<file path="src/rtl/fifo_to_gpio_pkg.sv">
// Shared EMIO bit map, status layout and read-path state encoding for the
// GPIO<->FIFO bridge blocks (both directions import this package).
package fifo_to_gpio_pkg;

  localparam int GPIO_WIDTH = 32;

  // PS->PL bits: 0-3 belong to the write path, 4-6 to the read path
  localparam int WR_SCLK_BIT      = 0;
  localparam int WR_SDATA_BIT     = 1;
  localparam int WR_WRITE_BIT     = 2;
  localparam int WR_RST_BIT       = 3;
  localparam int RD_SCLK_BIT      = 4;
  localparam int RD_REQ_BIT       = 5;
  localparam int RD_CLR_UFLOW_BIT = 6;

  localparam logic [GPIO_WIDTH-1:0] WR_PATH_MASK =
    (32'd1 << WR_SCLK_BIT) | (32'd1 << WR_SDATA_BIT) |
    (32'd1 << WR_WRITE_BIT) | (32'd1 << WR_RST_BIT);
  localparam logic [GPIO_WIDTH-1:0] RD_PATH_MASK =
    (32'd1 << RD_SCLK_BIT) | (32'd1 << RD_REQ_BIT) | (32'd1 << RD_CLR_UFLOW_BIT);

  // PL->PS status bits
  localparam int ST_SDATA_BIT = 0;
  localparam int ST_VALID_BIT = 1;
  localparam int ST_EMPTY_BIT = 2;
  localparam int ST_UFLOW_BIT = 3;
  localparam int ST_STATE_LSB = 4;
  localparam int ST_STATE_MSB = 6;

  typedef enum logic [2:0] {
    ST_IDLE  = 3'd0,
    ST_POP   = 3'd1,
    ST_WAIT  = 3'd2,
    ST_LOAD  = 3'd3,
    ST_SHIFT = 3'd4,
    ST_DONE  = 3'd5
  } rd_state_e;

endpackage

</file>
<file path="src/rtl/fifo_to_gpio_if.sv">
// FIFO-side and EMIO-side signals of the PL->PS readback path.
interface fifo_to_gpio_if
  import fifo_to_gpio_pkg::*;
#(
  parameter int DATA_WIDTH = 32
);
  logic [GPIO_WIDTH-1:0] emio_gpio_i;
  logic [GPIO_WIDTH-1:0] emio_gpio_o;
  logic                  fifo_empty;
  logic [DATA_WIDTH-1:0] fifo_dout;
  logic                  fifo_rd_en;

  modport master (
    output emio_gpio_i, fifo_empty, fifo_dout,
    input  emio_gpio_o, fifo_rd_en
  );

  modport slave (
    input  emio_gpio_i, fifo_empty, fifo_dout,
    output emio_gpio_o, fifo_rd_en
  );
endinterface

</file>
<file path="src/rtl/fifo_to_gpio_sync_edge.sv">
// Multi-flop synchronizer for one GPIO input with a rising-edge pulse on the
// synchronized level.
module fifo_to_gpio_sync_edge #(
  parameter int SYNC_STAGES = 2
) (
  input  logic clk,
  input  logic rst,
  input  logic d,
  output logic level,
  output logic rise
);
  logic [SYNC_STAGES-1:0] sync_p;
  logic                   level_p;

  always_ff @(posedge clk or negedge rst) begin
    if (!rst) begin
      sync_p  <= '0;
      level_p <= 1'b0;
    end else begin
      sync_p  <= {sync_p[SYNC_STAGES-2:0], d};
      level_p <= sync_p[SYNC_STAGES-1];
    end
  end

  assign level = sync_p[SYNC_STAGES-1];
  assign rise  = sync_p[SYNC_STAGES-1] & ~level_p;
endmodule

</file>
<file path="src/rtl/fifo_to_gpio.sv">
// Pops one FIFO word on a PS request and lets software bit-bang it out
// MSB-first over EMIO GPIO, with status readback on the same bank.
module fifo_to_gpio
  import fifo_to_gpio_pkg::*;
#(
  parameter int DATA_WIDTH  = 32,
  parameter int SYNC_STAGES = 2,
  parameter int RD_LATENCY  = 1
) (
  input  logic          clk,
  input  logic          rst,
  fifo_to_gpio_if.slave bus
);
  localparam int CNT_W  = $clog2(DATA_WIDTH) + 1;
  localparam int WAIT_W = 2;

  rd_state_e             state, state_nxt;
  logic [DATA_WIDTH-1:0] shift_reg, shift_nxt;
  logic [CNT_W-1:0]      bit_cnt, bit_cnt_nxt;
  logic [WAIT_W-1:0]     wait_cnt, wait_nxt;
  logic                  uflow, uflow_nxt, uflow_set;

  logic sclk_lvl, sclk_rise;
  logic req_lvl, req_rise;
  logic clr_lvl, clr_rise;
  logic unused_gpio;

  fifo_to_gpio_sync_edge #(.SYNC_STAGES(SYNC_STAGES)) u_sync_sclk (
    .clk(clk), .rst(rst), .d(bus.emio_gpio_i[RD_SCLK_BIT]),
    .level(sclk_lvl), .rise(sclk_rise)
  );

  fifo_to_gpio_sync_edge #(.SYNC_STAGES(SYNC_STAGES)) u_sync_req (
    .clk(clk), .rst(rst), .d(bus.emio_gpio_i[RD_REQ_BIT]),
    .level(req_lvl), .rise(req_rise)
  );

  fifo_to_gpio_sync_edge #(.SYNC_STAGES(SYNC_STAGES)) u_sync_clr (
    .clk(clk), .rst(rst), .d(bus.emio_gpio_i[RD_CLR_UFLOW_BIT]),
    .level(clr_lvl), .rise(clr_rise)
  );

  // Write-path GPIO bits and the unused synchronized levels are not ours
  assign unused_gpio = ^{bus.emio_gpio_i & (WR_PATH_MASK | ~RD_PATH_MASK), sclk_lvl, clr_lvl};

  always_ff @(posedge clk or negedge rst) begin
    if (!rst) begin
      state     <= ST_IDLE;
      shift_reg <= '0;
      bit_cnt   <= '0;
      wait_cnt  <= '0;
      uflow     <= 1'b0;
    end else begin
      state     <= state_nxt;
      shift_reg <= shift_nxt;
      bit_cnt   <= bit_cnt_nxt;
      wait_cnt  <= wait_nxt;
      uflow     <= uflow_nxt;
    end
  end

  always_comb begin
    state_nxt   = state;
    shift_nxt   = shift_reg;
    bit_cnt_nxt = bit_cnt;
    wait_nxt    = wait_cnt;
    uflow_set   = 1'b0;

    case (state)
      ST_IDLE: begin
        if (req_rise) begin
          if (bus.fifo_empty) uflow_set = 1'b1;
          else                state_nxt = ST_POP;
        end
      end
      ST_POP: begin
        state_nxt = ST_WAIT;
        wait_nxt  = WAIT_W'(RD_LATENCY - 1);
      end
      ST_WAIT: begin
        if (wait_cnt == '0) state_nxt = ST_LOAD;
        else                wait_nxt  = wait_cnt - 1'b1;
      end
      ST_LOAD: begin
        // A request dropped during POP/WAIT lets the pop finish, then drops the word
        bit_cnt_nxt = '0;
        if (!req_lvl) begin
          state_nxt = ST_IDLE;
          shift_nxt = '0;
        end else begin
          state_nxt = ST_SHIFT;
          shift_nxt = bus.fifo_dout;
        end
      end
      ST_SHIFT: begin
        if (!req_lvl) begin
          state_nxt = ST_IDLE;
          shift_nxt = '0;
        end else if (sclk_rise) begin
          shift_nxt   = shift_reg << 1;
          bit_cnt_nxt = bit_cnt + 1'b1;
          if (bit_cnt == CNT_W'(DATA_WIDTH - 1)) state_nxt = ST_DONE;
        end
      end
      ST_DONE: begin
        if (!req_lvl) state_nxt = ST_IDLE;
      end
      default: state_nxt = ST_IDLE;
    endcase

    // A fresh underflow outranks a simultaneous clear
    if (uflow_set)     uflow_nxt = 1'b1;
    else if (clr_rise) uflow_nxt = 1'b0;
    else               uflow_nxt = uflow;
  end

  assign bus.fifo_rd_en = (state == ST_POP);

  always_comb begin
    bus.emio_gpio_o                             = '0;
    bus.emio_gpio_o[ST_SDATA_BIT]               = shift_reg[DATA_WIDTH-1];
    bus.emio_gpio_o[ST_VALID_BIT]               = (state == ST_SHIFT);
    bus.emio_gpio_o[ST_EMPTY_BIT]               = bus.fifo_empty;
    bus.emio_gpio_o[ST_UFLOW_BIT]               = uflow;
    bus.emio_gpio_o[ST_STATE_MSB:ST_STATE_LSB]  = state;
  end
endmodule
</file>
<file path="src/flat_wrapper.sv">
// flat-port wrapper written by rule: the top's interface ports become plain ports
module fifo_to_gpio_flat import fifo_to_gpio_pkg::*;
#(
  parameter int DATA_WIDTH  = 32,
  parameter int SYNC_STAGES = 2,
  parameter int RD_LATENCY  = 1
)
  (clk, rst, bus_emio_gpio_i, bus_fifo_empty, bus_fifo_dout, bus_emio_gpio_o, bus_fifo_rd_en);
  fifo_to_gpio_if #(.DATA_WIDTH(DATA_WIDTH)) bus_i ();
  input  logic clk;
  input  logic rst;
  input wire logic [$bits(bus_i.emio_gpio_i)-1:0] bus_emio_gpio_i;
  input wire logic [$bits(bus_i.fifo_empty)-1:0] bus_fifo_empty;
  input wire logic [$bits(bus_i.fifo_dout)-1:0] bus_fifo_dout;
  output wire logic [$bits(bus_i.emio_gpio_o)-1:0] bus_emio_gpio_o;
  output wire logic [$bits(bus_i.fifo_rd_en)-1:0] bus_fifo_rd_en;
  assign bus_i.emio_gpio_i = bus_emio_gpio_i;
  assign bus_i.fifo_empty = bus_fifo_empty;
  assign bus_i.fifo_dout = bus_fifo_dout;
  assign bus_emio_gpio_o = bus_i.emio_gpio_o;
  assign bus_fifo_rd_en = bus_i.fifo_rd_en;
  fifo_to_gpio #(.DATA_WIDTH(DATA_WIDTH), .SYNC_STAGES(SYNC_STAGES), .RD_LATENCY(RD_LATENCY)) u_core (.clk(clk), .rst(rst), .bus(bus_i));
endmodule
</file>
<file path="config.mk">
export PLATFORM = ihp-sg13g2
export DESIGN_NAME = fifo_to_gpio_flat
export DESIGN_NICKNAME = d
export VERILOG_FILES = /design/src/rtl/fifo_to_gpio_pkg.sv /design/src/rtl/fifo_to_gpio_if.sv /design/src/rtl/fifo_to_gpio_sync_edge.sv /design/src/rtl/fifo_to_gpio.sv /design/src/flat_wrapper.sv
export SDC_FILE = /design/constraint.sdc
export NUM_CORES = 1
export LEC_CHECK = 0
export BUFFER_PORTS_ARGS = -buffer_cell sg13g2_buf_1
export CAP_MARGIN = 10
export CELL_PAD_IN_SITES_DETAIL_PLACEMENT = 0
export CELL_PAD_IN_SITES_GLOBAL_PLACEMENT = 1
export CORE_ASPECT_RATIO = 0.75
export CORE_MARGIN = 18
export CORE_UTILIZATION = 30
export DETAILED_ROUTE_END_ITERATION = 16
export GPL_TIMING_DRIVEN = 0
export PLACE_DENSITY = 0.7
export SLEW_MARGIN = 25
export SYNTH_ARGS = -nofsm -noshare
export SYNTH_HDL_FRONTEND = slang
export SYNTH_HIERARCHICAL = 1
export SYNTH_SLANG_ARGS = --single-unit
export TNS_END_PERCENT = 10
</file>
<file path="constraint.sdc">
create_clock -name clk -period 3.1 [get_ports clk]
set_input_delay 0.465 -clock clk [delete_from_list [all_inputs] [get_ports clk]]
set_output_delay 0.465 -clock clk [all_outputs]
set_load 0.03 [all_outputs]
</file>
==> key figures, run 1 <==
Power
  • Seq pwr share: 0.538
  • Clock power share: 0.170
  • Internal power: 1.70 mW
  • Sw frac: 0.248
  • Power after layout: 2.26 mW
  • Net switching power: 560 uW
  • Maximum vdd drop: 0.00234 V
  • Leakage power of the design: 687 nW
  • Part of the power in combinational logic: 0.292
  • Total power divided by cell area: 371 mW/mm^2

Hold path
  • Worst hold path startpoint: u_core/u_sync_req/sync_p[0]
  • Type of the tightest min-delay check: flop to flop

Layout
  • Area growth from synthesis to final layout: 17.8%
  • Final instance area: 0.00609 mm^2
  • Non-filler instance count after layout: 402
  • # diodes: 0
  • Share of post-route cells with drive strength above 1: 0.0821
  • Post-layout net count: 468
  • Commonest cells after routing, fill and taps aside: 102 x buf_1, 68 x nand2_1, 53 x dfrbpq_1
  • Flip-flop count of the largest register, all copies and words added: 32
  • Most common library cell in the layout ignoring fill and taps: buf_1

Worst setup path
  • R2r startpoint: u_core/state[0]
  • Maximum net fanout on the critical path: 8
  • Cell with the biggest individual delay on the critical path: buf_1
  • Endpoint of the most critical register-to-register path: u_core/shift_reg[30]
  • Crit path required time: 3.14 ns
  • Data arrival time of the critical path: 1.76 ns
  • Worst setup path end: u_core/shift_reg[30]
  • Setup crit start kind: flop
  • Worst-case reg-to-reg path depth: 12
  • Longest individual stage delay on the worst path: 0.25 ns
  • Crit path cell chain: buf_4, buf_1, nand2b_2, buf_8, inv_4, a21oi_2, buf_8, buf_1, buf_8, buf_1, nand2_1, o21ai_1
  • Type of the worst setup path: flop to flop
  • Endpoint type of the worst setup path: flop
  • Worst Setup SP: u_core/state[0]
  • Worst reg-to-reg setup slack: 1.38 ns

Timing
  • Max-slew violations: 0
  • Final setup viols: 0
  • Setup repair after global routing missed its margin: false
  • Max-fanout violation count: 0
  • Setup TNS after final layout: 0 ns
  • Highest clock rate: 582 MHz
  • Measured slew at the worst slew-check pin: 0.301 ns
  • Smallest setup slack after layout: 1.38 ns
  • Final-report hold violation count: 0
  • Min Tclk post-route: 1.72 ns
  • Portion of the clock cycle consumed by the worst path in the final layout: 0.554
  • Slew Limit Headroom: 0.880
  • Worst-case clock skew: 0.00334 ns

Place
  • Worst Setup Slack post-DPL: 1.37 ns
  • HPWL reported at the end of detailed placement: 7770 um
  • RD Place Congestion: 0.480
  • Placed Cells incl. Taps: 390
  • Cell area reported after detailed placement: 0.00586 mm^2
  • Count of input and output buffers: 45

Logic synthesis
  • Count of cell types in the netlist: 30
  • Syn. warnings: 7
  • Synthesized instance count: 295
  • Proportion of synthesized chip area in sequential cells: 0.502
  • Combinational family with the most area after synthesis: simple AND/OR/NAND/NOR gates
  • Number of storage elements in the synthesis netlist: 53
  • Fraction of the mapped netlist area in compound gates: 0.0835
  • Share of synthesized cell area in and, or, nand and nor gates: 0.175
  • Synthesized cell area: 0.00517 mm^2
  • Mean instance size in the synthesized netlist: 17.5 um^2
  • Ys flop type: dfrbpq_1
  • Xor and xnor fraction of the mapped netlist area: 0.00842
  • Multiplexer fraction of the synthesized cell area: 0.116

Clock network
  • Number of clock buffers inserted by TritonCTS: 9
  • Post-CTS setup repair buffer count: 0
  • Post-cts repair resize count: 0
  • Total number of clock tree sinks: 53
  • Insertion delay to the later sink of the worst-skew pair: 0.18 ns
  • Clock Pin Slew Worst Setup and Hold Paths: 0.03 ns
  • Clk Tree Root Cell: buf_8
  • Hold-fix buffer count after cts: 0
  • TritonCTS clock tree: built
  • Maximum level of the CTS H-tree: 3
  • Max clock buf depth: 2

GRT
  • Initial antenna violation count: 0
  • Maximum number of pins on one net before global-route repair: 9
  • First-pass GRT wire length: 15,100 um
  • Number of global-route vias before repair: 2,330
  • Overflow left after global routing: 0
  • GR Util All Layers: 0.0478

Die
  • Starting density of the core: 0.312
  • Die Area: 0.0281 mm^2
  • Y dimension of the die: 150 um
  • Count of inserted tapcells: 0
  • I/O pin count: 100
  • Number of rows created at floorplan: 29
  • Standard cell core area: 0.0166 mm^2
  • Chip Width: 188 um

Route
  • Routed wl Metal4: 122 um
  • Wire length on Metal3: 4550 um
  • Number of nets still failing antenna checks after routing: 0
  • Total iterations of the first detailed-routing run: 4
  • Via count normalized by instance count: 5.21
  • Average wire per cell in the routed design: 24.2 um
  • Overall routed net length: 9710 um
  • Metal2 Routed Length: 5030 um
  • Vias after detailed routing: 2,094
  • Drt first-iter violations: 111
  • Count of unresolved DRC violations after routing: 0

Run
  • Max-cap violations: 0

Status
  • Run status: finished, final reports clean
## cell families (layout without fill, tap and decap cells)
kind of cell | count (synthesis) | in the layout
muxes | 33 | 33
other | 1 | 25
buffers and inverters | 48 | 131
DFF | 53 | 53
xor gates and xnor gates | 3 | 3
and+or+nand+nor | 111 | 111
AOI/OAI and AO/OA | 46 | 46
## Yosys cell counts, types with 2 or more instances
cell type | count | area (um^2)
a21o_1 | 2 | 25.4
nand2b_1 | 9 | 81.6
nand3_1 | 3 | 27.2
dfrbpq_1 | 53 | 2600
and4_1 | 2 | 29.0
and2_1 | 2 | 18.1
nand2_1 | 68 | 494
xor2_1 | 2 | 29.0
or2_1 | 2 | 18.1
nor2_2 | 2 | 21.8
buf_1 | 31 | 225
nor2b_1 | 5 | 45.4
nor2_1 | 10 | 72.6
mux2_1 | 32 | 581
a21oi_1 | 4 | 36.3
nand3b_1 | 2 | 25.4
buf_8 | 14 | 330
nor2b_2 | 3 | 38.1
o21ai_1 | 38 | 345
## per-layer routing
| layer | up-vias | part of all wire | global-route usage |
|---|---|---|---|
| Metal3 | 24 | 0.47 | 0.0839 |
| Metal2 | 890 | 0.52 | 0.111 |
| Metal5 | - | 0 | 0 |
| Metal1 | 1180 | - | - |
| Metal4 | 0 | 0.013 | 0 |
## worst min-delay path by stage
| stage | to | slack [ns] | cells after the start |
|---|---|---|---|
| floorplan | u_core/u_sync_clr/sync_p[1] | 0.18 | 0 |
| global placement | u_core/u_sync_sclk/sync_p[1] | 0.19 | 0 |
| detailed placement | u_core/u_sync_clr/sync_p[1] | 0.18 | 0 |
| CTS | u_core/u_sync_req/sync_p[1] | 0.19 | 0 |
| global route | u_core/u_sync_req/sync_p[1] | 0.20 | 0 |
| finish | u_core/u_sync_req/sync_p[1] | 0.19 | 0 |
## power groups by stage
stage / clock network, mW / logic, mW / registers [mW]
finish: 0.384 / 0.661 / 1.22
floorplan: 0 / 0.487 / 1.23
global route: 0.421 / 0.736 / 1.23
CTS: 0.399 / 0.669 / 1.22
global placement: 0 / 0.622 / 1.23
detailed placement: 0 / 0.668 / 1.23
## metrics by stage
stage	hold WS, ns	util
2_1_floorplan	0.184	-
3_3_place_gp	0.185	0.342
3_5_place_dp	0.184	0.354
4_1_cts	0.193	0.367
5_1_grt	0.199	0.367
6_report	0.192	0.367
## worst max-delay path, delay by kind of cell (launching register included)
kind / cells / cell delay, ns
flops: 1 / 0.19
buf+inv: 8 / 1.05
compound gates: 2 / 0.12
simple gates: 2 / 0.24
## layout make-up
class | instances | area, um^2
buffer | 46 | 570
clock buffer | 9 | 212
clock inverter | 3 | 16.3
fill | 1073 | 10500
inverter | 2 | 16.3
multi-input combinational | 193 | 1980
sequential | 53 | 2600
tie | 25 | 181
timing repair buffer | 71 | 515
Note: power is estimated with default switching activity, not from simulation.
==> run 2, diff against run 1 <==
Settings changed: ABC_AREA set to 1, PLACE_DENSITY 0.7 to 0.75.
Clock period 3.1 ns to 1.57 ns, I/O delays scaled along.
==> run 2 against run 1 <==
  * Wire length decreased by 9.2%
  * Critical path depth did not move
  * First-iteration DRC count shrank 32%
  * Worst hold slack worse by 0.050 ns
  * Cell area decreased by 10%
  * Sequential share of layout area grew 4.9 points
  * Largest cell class unchanged
==> key figures, run 2 <==
Worst setup path
  • Data arrival time of the critical path: 1.45 ns
  • Type of the worst setup path: flop to flop
  • Worst path buffer plus inverter count: 5
  • Longest individual stage delay on the worst path: 0.22 ns
  • Crit path required time: 1.61 ns
  • Cell with the biggest individual delay on the critical path: dfrbpq_1
  • Setup crit start kind: flop
  • Kind of cell adding the most delay to the critical path: buffers and inverters
  • Maximum net fanout on the critical path: 8
  • Endpoint type of the worst setup path: flop
  • Crit path cell chain: inv_2, nor2_2, nand2_2, nor2_2, nand2_2, o21ai_1, buf_8, buf_4, buf_8, buf_1, nand2_1, o21ai_1

Layout
  • Share of post-route cells with drive strength above 1: 0.0878
  • Most common library cell in the layout ignoring fill and taps: buf_1
  • Area growth from synthesis to final layout: 20.2%
  • Post-layout net count: 442
  • Fill cell instance count of the final layout: 938
  • Commonest cells after routing, fill and taps aside: 99 x buf_1, 53 x dfrbpq_1, 44 x nand2_1
  • Final standard cell utilization of the core: 0.378
  • # diodes: 0
  • Flip-flop count of the largest register, all copies and words added: 32

Die
  • Standard cell core area: 0.0145 mm^2
  • Y dimension of the die: 143 um
  • Starting density of the core: 0.314
  • Die Area: 0.0254 mm^2
  • Chip Width: 178 um
  • Number of rows created at floorplan: 27
  • Count of inserted tapcells: 0
  • I/O pin count: 100

Clock network
  • Max clock buf depth: 2
  • Number of clock buffers inserted by TritonCTS: 9
  • Hold-fix buffer count after cts: 0
  • Clk Tree Root Cell: buf_8
  • Total number of clock tree sinks: 53
  • Clock Pin Slew Worst Setup and Hold Paths: 0.03 ns
  • TritonCTS clock tree: built
  • Insertion delay to the later sink of the worst-skew pair: 0.17 ns
  • Maximum level of the CTS H-tree: 3

Timing
  • Max-fanout violation count: 0
  • Portion of the clock cycle consumed by the worst path in the final layout: 0.899
  • Min Tclk post-route: 1.41 ns
  • Worst-case clock skew: 0.00208 ns
  • Highest clock rate: 708 MHz
  • Setup repair after global routing missed its margin: false
  • Final setup viols: 0
  • Max-slew violations: 0
  • Final-report hold violation count: 0
  • Measured slew at the worst slew-check pin: 0.241 ns
  • Slew Limit Headroom: 0.904

Run
  • Max-cap violations: 0

GRT
  • First-pass GRT wire length: 13,300 um
  • Initial antenna violation count: 0
  • Overflow left after global routing: 0
  • Maximum number of pins on one net before global-route repair: 9
  • GR Util All Layers: 0.0469
  • Number of global-route vias before repair: 2,141

Power
  • Total power divided by cell area: 806 mW/mm^2
  • Power after layout: 4.40 mW
  • Internal power: 3.27 mW
  • Net switching power: 1.13 mW
  • Part of the power in combinational logic: 0.271
  • Seq pwr share: 0.560
  • Leakage power of the design: 585 nW
  • Clock power share: 0.170
  • Sw frac: 0.256
  • Maximum vdd drop: 0.0180 V

Hold path
  • Type of the tightest min-delay check: primary input to flop

Logic synthesis
  • Biggest area consumer among synthesized cells: dfrbpq_1
  • Library cell with the highest instance count after synthesis: dfrbpq_1
  • Synth top area share: 0.572
  • Ys flop type: dfrbpq_1
  • Number of storage elements in the synthesis netlist: 53
  • Count of cell types in the netlist: 20
  • Syn. warnings: 7
  • Synthesized instance count: 271
  • Proportion of synthesized chip area in sequential cells: 0.572
  • Most numerous cell types in the synthesized netlist: 53 x dfrbpq_1, 44 x nand2_1, 39 x o21ai_1
  • Mean instance size in the synthesized netlist: 16.8 um^2
  • Synthesized cell area: 0.00454 mm^2
  • Dominant cells by area after synthesis: dfrbpq_1 57%, o21ai_1 7.8%, a22oi_1 7.4%

Route
  • Average wire per cell in the routed design: 23.5 um
  • Drt first-iter violations: 76
  • Number of nets still failing antenna checks after routing: 0
  • Vias after detailed routing: 1,983
  • Via count normalized by instance count: 5.27
  • Count of unresolved DRC violations after routing: 0
  • Total iterations of the first detailed-routing run: 4
  • Overall routed net length: 8820 um

Place
  • RD Place Congestion: 0.477
  • HPWL reported at the end of detailed placement: 7110 um
  • Count of input and output buffers: 45

Status
  • Run status: finished, final reports clean
-- run 2: cell count changes in the layout (fill, tap and decap cells not counted), moves of 6 or more --
cell and delta:
nand2b_1 -6, buf_8 -7, inv_1 +14, nand2_1 -24
mux2_1 -32, a22oi_1 +30
-- run 2: stage by stage --
stage	instances	worst slack (ns)	TNS [ns]	hold WS, ns	area, um^2
finish	376	0.158	0	0.142	5460
global route	376	0.0364	0	0.126	5460
CTS	376	0.0878	0	0.130	5450
detailed placement	363	-0.175	-4.39	0.184	5210
global placement	340	-0.275	-13.60	0.185	5040
floorplan	295	0.234	0	0.184	4720
-- run 2: path summary, 6_finish.rpt --
check                                                   from                      endpoint  slack (ns)  depth (start not counted)
worst max register to register               u_core/state[2]          u_core/shift_reg[24]        0.16                         12
worst min register to register  u_core/u_sync_sclk/sync_p[0]  u_core/u_sync_sclk/sync_p[1]        0.19                          0
worst max-delay path                         u_core/state[2]          u_core/shift_reg[24]        0.16                         12
min in group asynchronous                                rst            u_core/wait_cnt[1]        0.49                          3
max in group asynchronous                                rst           u_core/shift_reg[3]        0.73                          4
worst min-delay path                      bus_emio_gpio_i[5]   u_core/u_sync_req/sync_p[0]        0.14                          1
-- run 2: layout make-up --
class | instances | area (um^2) | area share
Buffer | 41 | 412 | 0.0755
Clock buffer | 9 | 212 | 0.0389
Clock inverter | 3 | 16.3 | 0.00299
Inverter | 19 | 111 | 0.0203
Multi-Input combinational cell | 157 | 1420 | 0.259
Sequential cell | 53 | 2600 | 0.476
Tie cell | 25 | 181 | 0.0332
Timing Repair Buffer | 69 | 513 | 0.0941
-- run 2: power groups by stage --
stage / sequential [mW] / combinational, mW / clock [mW]
detailed placement: 2.48 / 1.17 / 0
floorplan: 2.48 / 0.835 / 0
CTS: 2.46 / 1.18 / 0.773
global placement: 2.48 / 1.10 / 0
global route: 2.49 / 1.32 / 0.813
finish: 2.46 / 1.19 / 0.746
-- run 2: metal layers --
layer / GRT usage / vias up / routed length, um
Metal1: - / 1130 / -
Metal2: 0.105 / 843 / 4510
Metal3: 0.0845 / 10 / 4240
Metal4: 0 / 0 / 69
Metal5: 0 / - / 0
-- run 2: logic make-up after synthesis --
logic type / share of synthesized area
and+or+nand+nor: 0.142
AOI/OAI and AO/OA: 0.170
buffers and inverters: 0.115
DFF: 0.572
other: 0.00160
-- run 2: timing repair --
action	4_1_cts	5_1_grt
resized for setup	1	4
endpoints found under the setup margin	28	24
gates cloned	0	0
pin swaps	1	0
setup buffers	1	0
